--- src/rtl/fact_accel.sv ---
// Memory-mapped iterative factorial accelerator: computes n! for a 4-bit n,
// one 32-bit multiply per clock, flagging n > NMAX as an overflow error.
module fact_accel #(
    parameter int unsigned NMAX = 12
) (
    input  logic        clk,
    input  logic        reset,
    input  logic        we,
    input  logic [1:0]  a,
    input  logic [31:0] wd,
    output logic [31:0] rd,
    output logic        done
);

    typedef enum logic [1:0] {
        S_IDLE = 2'd0,
        S_BUSY = 2'd1,
        S_DONE = 2'd2
    } state_t;

    localparam logic [1:0] A_N      = 2'd0;
    localparam logic [1:0] A_CTRL   = 2'd1;
    localparam logic [1:0] A_STATUS = 2'd2;
    localparam logic [1:0] A_RESULT = 2'd3;
    localparam logic [3:0] NMAX_L   = 4'(NMAX);

    state_t      r_state;
    state_t      w_next;
    logic [3:0]  r_n;
    logic [3:0]  r_cnt;
    logic [31:0] r_prod;
    logic [31:0] r_result;
    logic        r_done;
    logic        r_err;

    logic        w_start;
    logic        w_n_bad;
    logic        w_cnt_last;
    logic        w_busy;
    logic        w_load_ok;
    logic        w_load_err;
    logic        w_step;
    logic        w_finish;
    logic        w_unused_wd;

    assign w_start     = we && (a == A_CTRL) && wd[0];
    assign w_n_bad     = r_n > NMAX_L;
    assign w_cnt_last  = r_cnt <= 4'd1;
    assign w_unused_wd = &{1'b0, wd[31:4]};

    // NOTE: sequential state uses non-blocking (<=) so every register samples
    // pre-edge values; blocking here would create order-dependent races.
    always_ff @(posedge clk) begin
        if (reset) begin
            r_state <= S_IDLE;
        end else begin
            r_state <= w_next;
        end
    end

    // NOTE: every combinational output gets a default first, so no path
    // leaves it unassigned and no latch is inferred.
    always_comb begin
        w_next = r_state;
        case (r_state)
            S_IDLE, S_DONE: begin
                if (w_start) begin
                    w_next = w_n_bad ? S_DONE : S_BUSY;
                end
            end
            S_BUSY: begin
                if (w_cnt_last) begin
                    w_next = S_DONE;
                end
            end
            default: w_next = S_IDLE;
        endcase
    end

    always_comb begin
        w_busy     = (r_state == S_BUSY);
        w_load_ok  = 1'b0;
        w_load_err = 1'b0;
        w_step     = 1'b0;
        w_finish   = 1'b0;
        if (w_busy) begin
            w_finish = w_cnt_last;
            w_step   = !w_cnt_last;
        end else if (w_start) begin
            w_load_err = w_n_bad;
            w_load_ok  = !w_n_bad;
        end
    end

    // A write to N while busy only changes r_n; the job runs from r_cnt.
    always_ff @(posedge clk) begin
        if (reset) begin
            r_n      <= 4'd0;
            r_cnt    <= 4'd0;
            r_prod   <= 32'd0;
            r_result <= 32'd0;
            r_done   <= 1'b0;
            r_err    <= 1'b0;
        end else begin
            if (we && (a == A_N)) begin
                r_n <= wd[3:0];
            end
            if (w_load_err) begin
                r_done   <= 1'b1;
                r_err    <= 1'b1;
                r_result <= 32'd0;
            end else if (w_load_ok) begin
                r_cnt  <= r_n;
                r_prod <= 32'd1;
                r_done <= 1'b0;
                r_err  <= 1'b0;
            end else if (w_finish) begin
                r_result <= r_prod;
                r_done   <= 1'b1;
            end else if (w_step) begin
                r_prod <= r_prod * {28'd0, r_cnt};
                r_cnt  <= r_cnt - 4'd1;
            end
        end
    end

    always_comb begin
        rd = 32'd0;
        case (a)
            A_N:      rd = {28'd0, r_n};
            A_CTRL:   rd = {31'd0, w_busy};
            A_STATUS: rd = {30'd0, r_err, r_done};
            A_RESULT: rd = r_result;
            default:  rd = 32'd0;
        endcase
    end

    assign done = r_done;

endmodule

--- config.mk ---
export PLATFORM = ihp-sg13g2
export DESIGN_NAME = fact_accel
export DESIGN_NICKNAME = d
export VERILOG_FILES = /design/src/rtl/fact_accel.sv
export SDC_FILE = /design/constraint.sdc
export NUM_CORES = 1
export LEC_CHECK = 0
export BUFFER_PORTS_ARGS = -buffer_cell sg13g2_buf_2
export CORE_MARGIN = 20
export CORE_UTILIZATION = 63
export CTS_CLUSTER_DIAMETER = 60
export DETAILED_ROUTE_END_ITERATION = 10
export PLACE_DENSITY_LB_ADDON = 0.25
export SYNTH_ARGS = -nofsm -noshare
export SYNTH_HDL_FRONTEND = slang
export SYNTH_SLANG_ARGS = --single-unit
export TNS_END_PERCENT = 20
--- constraint.sdc ---
create_clock -name clk -period 2.95 [get_ports clk]
set_input_delay 0.295 -clock clk [delete_from_list [all_inputs] [get_ports clk]]
set_output_delay 0.295 -clock clk [all_outputs]
set_load 0.01 [all_outputs]
==> out/qor.csv, run 1 <==
stage,metric,value,unit
synth,ys.flop_type,dfrbpq_1,
global_route,track_usage,10.5,%
finish,post-route-util,72.8,%
power_and_ir_drop,leakage,461,nW
placement,portBuffers,41,
run_status,violations,fanout limit,
power_and_ir_drop,finalPower,2.65,mW
clock_network,cts_tree,built,
finish,syn2layout_area_growth,12.0,%
detailed_routing,routed_wl,28.7,mm
flow_run,maxCapViolations,0,
finish,final_common_cell,nand2_1,
floorplanning,coreArea,22300,µm²
floorplanning,die_y,192,µm
power_and_ir_drop,powerDensity,163,nW/µm²
worst_setup_path,worstSetupEndpointType,flip-flop,
placement,post-dp-hpwl,21.9,mm
finish,final_nets,1387,
worst_hold_path,hold-path-cell-count,2,
worst_setup_path,regToRegEndpoint,r_prod[30],
power_and_ir_drop,p_seq_share,53.0,%
floorplanning,die_area,36700,µm²
global_route,overflow,0,
synth,synthCells,1176,
synth,synth_area,14500,µm²
global_route,grt_max_degree,17,
worst_setup_path,slowest_stage,dfrbpq_1,
sta,drv_fanout,1,
clock_network,cts_buffer_depth,2,
clock_network,clk_latency,300,ps
worst_setup_path,reg2reg_depth,20,
power_and_ir_drop,p_int,2.23,mW
clock_network,htreeDepth,4,
worst_setup_path,crit_type,reg -> reg,
sta,finalCritPeriodShare,93.9,%
worst_setup_path,critPathMaxStageDelay,260,ps
worst_hold_path,min-delay-start,reset,
detailed_routing,drt_iter0_drc,456,
clock_network,clock_sink_count,76,
floorplanning,start_util,65.0,%
global_route,grt_pass1_wl,46.0,mm
finish,num_antenna_cells,0,
detailed_routing,first_pass_iters,5,
floorplanning,num_rows,39,
worst_hold_path,hold_path_end,r_n[0],
detailed_routing,via_per_inst,6.02,
power_and_ir_drop,p_comb_share,2.8,%
sta,finalHoldViolCount,0,
synth,synth_cell_types,34,
detailed_routing,drc,0,
floorplanning,ios,70,
power_and_ir_drop,p_clk_share,44.2,%
run_status,status,finished with violations,
clock_network,cts_buffers,17,
sta,worstMarginPinSlew,331,ps
detailed_routing,wl_per_cell,21.2,µm
worst_setup_path,r2r-start,r_cnt[3],
synth,synth.avg_cell_area,12.3,µm²
finish,fill_cells,1106,
sta,fin_skew,20.3,ps
worst_setup_path,path_common_cell,o21ai_1,
power_and_ir_drop,swShare,15.7,%
detailed_routing,antenna_left,0,
worst_hold_path,hold_class,in -> reg,
finish,final_layout_size_suffix_gt1_share,7.54,%
sta,setup_viol_count_final,0,
worst_setup_path,crit_arrival,2950,ps
synth,synth_seq_cells,76,
worst_setup_path,worstPathCellList,"buf_4, buf_1, a22oi_1, o21ai_1, xor2_1, xnor2_1, buf_1, or2_1, nand2_1, or2_1, nand3b_1, o21ai_1, buf_2, a21oi_2, o21ai_1, nand3_1, a21o_1, a21oi_2, xnor2_1, o21ai_1",
worst_setup_path,start_kind,flip-flop,
synth,ys_seq_area_share,25.7,%
sta,fmax,361,MHz
sta,min_period,2770,ps
global_route,antenna_found_initial,0,
clock_network,clkTransAtPathRegs,30,ps
detailed_routing,via_count,8134,
synth,ys.warnings.count,1,
power_and_ir_drop,vdd_drop_max,3.28,mV
worst_setup_path,cp.required,3130,ps
sta,maxSlewHeadroom,86.8,%
floorplanning,n_tap_cell,0,
clock_network,root_buffer,buf_8,
power_and_ir_drop,p_sw,0.417,mW
floorplanning,die_w,192,µm
global_route,grt_pass1_vias,7699,
worst_setup_path,critical_path.max_fanout,8,
worst_setup_path,r2r_slack,180,ps
placement,gp_congestion,0.477,
sta,final_max_slew_viol_count,0,
finish,final_cell_mix,"nand2_1, xnor2_1, buf_1",
==> critical path: cells and delay by family, from the launching register on <==
kind,cells,cell delay (ps)
AOI/OAI and AO/OA,8,910
xor gates and xnor gates,3,420
buffers and inverters,4,550
DFF,1,260
and+or+nand+nor,5,510
==> metal layers <==
layer	up-vias	track usage, %	wire [µm]
Metal5	-	0	11
Metal4	2	0.331	1690
Metal3	269	16.2	12400
Metal2	3626	26.5	14600
Metal1	4237	-	-
==> layout make-up <==
| class | count | area [µm²] | share of cell area, % |
|---|---|---|---|
| multi-input combinational | 973 | 9540 | 58.7 |
| sequential | 76 | 3730 | 23.0 |
| timing repair buffer | 183 | 1520 | 9.39 |
| clock buffer | 17 | 749 | 4.62 |
| tie | 76 | 552 | 3.40 |
| inverter | 23 | 125 | 0.771 |
| clock inverter | 4 | 21.8 | 0.134 |
==> cell families after synthesis <==
family | count (synthesis) | synth area share (%)
simple gates | 547 | 31.2
compound gates | 263 | 17.9
flops | 76 | 25.7
xor+xnor | 160 | 16.0
mux | 3 | 0.513
other cells | 1 | 0.0501
buf+inv | 126 | 8.69
==> metrics by stage <==
step	instances	hold slack [ps]	worst slack, ps	TNS (ps)	instance area [µm²]
detailed placement	1308	290	41.0	0	15200
CTS	1329	137	26.2	0	16000
global route	1352	123	-43.3	-67.1	16200
floorplan	1251	272	499	0	15000
global placement	1308	285	119	0	15200
finish	1352	158	180	0	16200
==> sequential cells by signal, summed over array words and instances (netlist names) <==
name	count
r_prod	32
r_result	32
r_cnt	4
r_n	4
r_state	2
done	1
r_err	1
==> timing repair <==
item / in CTS / in global routing
setup buffers: 0 / 23
hold buffers: 0 / 0
gates resized for setup: 0 / 21
endpoints found under the setup margin: 0 / 13
==> power by group through the flow <==
stage | Sequential (mW) | Combinational [mW] | Clock, mW
after floorplan | 1.41 | 0.0566 | 0
after global placement | 1.42 | 0.0689 | 0
after detailed placement | 1.42 | 0.0699 | 0
after CTS | 1.40 | 0.0706 | 1.18
after global routing | 1.40 | 0.0823 | 1.23
final | 1.40 | 0.0740 | 1.17
==> worst max path at each step <==
stage / start / to / slack, ps / depth (start not counted)
floorplan: r_cnt[3] / r_prod[23] / 500 / 18
global placement: r_cnt[1] / r_prod[30] / 120 / 18
detailed placement: r_cnt[1] / r_prod[30] / 40 / 18
CTS: r_cnt[1] / r_prod[30] / 30 / 18
global route: r_cnt[3] / r_prod[19] / -40 / 19
finish: r_cnt[3] / r_prod[30] / 180 / 20
==> Yosys cell counts, drive strengths merged, types with 23 or more instances <==
master / count / share of area [%]
nand4: 32 / 2.4
o21ai: 91 / 5.7
nor2b: 28 / 1.8
dfrbpq: 76 / 26
xor2: 35 / 3.5
nor2: 65 / 3.3
a21oi: 100 / 6.3
nand3: 29 / 1.8
xnor2: 125 / 13
nand2: 258 / 13
buf: 103 / 7.8
inv: 23 / 0.86
nand2b: 30 / 1.9
and2: 55 / 3.4
a22oi: 47 / 3.5
No activity file was read; power rests on OpenSTA's default activity.
==> run 2: changes to the inputs <==
--- a/config.mk
+++ b/config.mk
@@ -6,8 +6,10 @@
 export NUM_CORES = 1
 export LEC_CHECK = 0
 export BUFFER_PORTS_ARGS = -buffer_cell sg13g2_buf_2
+export CELL_PAD_IN_SITES_DETAIL_PLACEMENT = 2
+export CELL_PAD_IN_SITES_GLOBAL_PLACEMENT = 2
 export CORE_MARGIN = 20
-export CORE_UTILIZATION = 63
+export CORE_UTILIZATION = 25
 export CTS_CLUSTER_DIAMETER = 60
 export DETAILED_ROUTE_END_ITERATION = 10
 export PLACE_DENSITY_LB_ADDON = 0.25
==> out/qor.csv, run 2 (same netlist as run 1, synthesis figures left out) <==
stage,metric,value,unit,change
detailed_routing,wl_metal2,22.4,mm,+53%
detailed_routing,first_pass_iters,4,,-1
sta,fmax,358,MHz,-0.69%
finish,syn2layout_area_growth,19.5,%,
finish,final_common_cell,nand2_1,,
power_and_ir_drop,swShare,16.8,%,+1.1 points
finish,final_nets,1484,,+7.0%
finish,largestRegisters,"r_prod: 32 flops, r_result: 32 flops",,
detailed_routing,via_count,8270,,+1.7%
sta,min_period,2790,ps,+19.4 ps
floorplanning,start_util,25.7,%,-39 points
flow_run,maxCapViolations,0,,unchanged
finish,final_layout_size_suffix_gt1_share,9.87,%,+2.3 points
floorplanning,ios,70,,unchanged
power_and_ir_drop,powerDensity,156,nW/µm²,-4.6%
floorplanning,n_tap_cell,0,,unchanged
power_and_ir_drop,leakage,2460,nW,+430%
floorplanning,die_area,78800,µm²,+110%
power_and_ir_drop,p_seq_share,52.1,%,-0.9 points
floorplanning,die_y,281,µm,+46%
power_and_ir_drop,p_clk_share,44.8,%,+0.6 points
worst_setup_path,start_kind,flip-flop,,
worst_setup_path,cp.required,3120,ps,about the same
floorplanning,num_rows,62,,+59%
floorplanning,die_w,281,µm,+46%
run_status,violations,fanout limit,,
sta,drv_fanout,1,,unchanged
clock_network,cts_tree,built,,
global_route,overflow,0,,unchanged
sta,setup_tns,0,ps,unchanged
run_status,status,finished with violations,,
clock_network,root_buffer,buf_8,,
power_and_ir_drop,p_comb_share,3.1,%,+0.3 points
worst_hold_path,hold_class,in -> reg,,
sta,finalCritPeriodShare,94.6,%,+0.66 points
global_route,track_usage,6.44,%,-4.0 points
placement,post-dp-hpwl,31.3,mm,+43%
sta,final_max_slew_viol_count,0,,unchanged
detailed_routing,routed-wl-metal4,331,µm,-80%
sta,worst_slack,160,ps,-19.4 ps
worst_setup_path,crit_type,reg -> reg,,
power_and_ir_drop,p_sw,0.453,mW,+8.7%
clock_network,cts_buffers,17,,unchanged
detailed_routing,antenna_left,0,,unchanged
detailed_routing,wl_per_cell,26.6,µm,+26%
worst_setup_path,crit_arrival,2960,ps,about the same
clock_network,clock_sink_count,76,,unchanged
placement,dp_slack,18.4,ps,-22.6 ps
placement,gp_congestion,0.458,,-3.8%
global_route,grt_pass1_wl,59.3,mm,+29%
detailed_routing,drt_iter0_drc,292,,-36%
clock_network,cts_buffer_depth,2,,unchanged
global_route,grt_pass1_vias,8802,,+14%
power_and_ir_drop,vdd_drop_max,4.95,mV,+51%
detailed_routing,wl_metal3,15.9,mm,+28%
floorplanning,coreArea,56400,µm²,+150%
finish,final_cell_mix,"nand2_1, buf_1, xnor2_1",,
clock_network,cts_hold_buffers,0,,unchanged
sta,fin_skew,8.73,ps,-11.6 ps
global_route,antenna_found_initial,0,,unchanged
sta,maxSlewHeadroom,82.9,%,-3.9 points
sta,worstMarginPinSlew,429,ps,+98.2 ps
placement,portBuffers,41,,unchanged
clock_network,clk_latency,310,ps,about the same
global_route,grt_max_degree,17,,unchanged
sta,setup_viol_count_final,0,,unchanged
clock_network,clkTransAtPathRegs,30,ps,about the same
worst_setup_path,critical_path.max_fanout,8,,unchanged
detailed_routing,routed_wl,38.6,mm,+35%
clock_network,htreeDepth,4,,unchanged
power_and_ir_drop,p_int,2.24,mW,+0.33%
finish,num_antenna_cells,0,,unchanged
sta,rsz0062_at_grt,yes,,
detailed_routing,via_per_inst,5.71,,-5.1%
worst_setup_path,worstSetupEndpointType,flip-flop,,
sta,finalHoldViolCount,0,,unchanged
detailed_routing,drc,0,,unchanged
run 2: cell types whose count changed in the layout (fill, tap and decap cells not counted), sizes merged:
| cell | change |
|---|---|
| buf | +97 |
run 2: critical path, cell delays in order, from the launching register on:
cell and delay (ps):
dfrbpq_1 180, buf_8 100, buf_8 90, buf_8 90
buf_8 80, and2_1 80, a22oi_1 140, nand2_1 110
o21ai_1 190, o21ai_1 130, and2_1 100, a22oi_1 120
a221oi_1 110, buf_2 110, o21ai_1 100, buf_2 120
a21oi_2 100, o21ai_1 100, buf_2 120, nand3_1 100
a21o_1 140, a21oi_2 70, xnor2_1 100, o21ai_1 60
run 2: final timing paths:
path / to / from / cells after the start / slack (ps)
worst max register to register: r_prod[30] / r_cnt[1] / 23 / 160
worst min-delay path: r_n[1] / wd[1] / 3 / 170
worst max-delay path: r_prod[30] / r_cnt[1] / 23 / 160
worst min register to register: r_prod[10] / r_prod[10] / 2 / 290
run 2: power groups by stage:
| stage | Combinational (mW) | Sequential (mW) | Clock (mW) |
|---|---|---|---|
| final | 0.0841 | 1.40 | 1.21 |
| after global routing | 0.0955 | 1.40 | 1.28 |
| after CTS | 0.0820 | 1.40 | 1.24 |
| after detailed placement | 0.0815 | 1.42 | 0 |
| after global placement | 0.0807 | 1.42 | 0 |
| after floorplan | 0.0566 | 1.41 | 0 |
run 2: metal layers:
layer / part of all wire [%] / track usage [%] / up-vias
Metal2: 58 / 16.7 / 3760
Metal5: 0.029 / 0 / -
Metal3: 41 / 9.75 / 61
Metal1: - / - / 4445
Metal4: 0.86 / 0.110 / 4
run 2: timing repair:
item,4_1_cts,5_1_grt
setup buffers,1,31
gates resized for setup,0,55
gates cloned,0,0
endpoints found under the setup margin,3,12
pin swaps,1,56
run 2: stage by stage:
step	instances	instance area (µm²)	power [mW]	hold WS [ps]	util, %
5_1_grt	1449	17300	2.78	138	30.7
6_report	1449	17300	2.70	167	30.7
2_1_floorplan	1251	15000	1.47	272	-
3_3_place_gp	1398	16000	1.50	278	28.5
4_1_cts	1420	16800	2.73	130	29.8
3_5_place_dp	1398	16000	1.50	290	28.5
run 2: final cells by class:
type	count	area, µm²
fillers	4189	39000
multi-input cells	973	9630
flip-flops and latches	76	3730
repair buffers	280	2510
clock buffers	17	749
tie cells	76	552
inverters	23	127
clock inverters	4	21.8
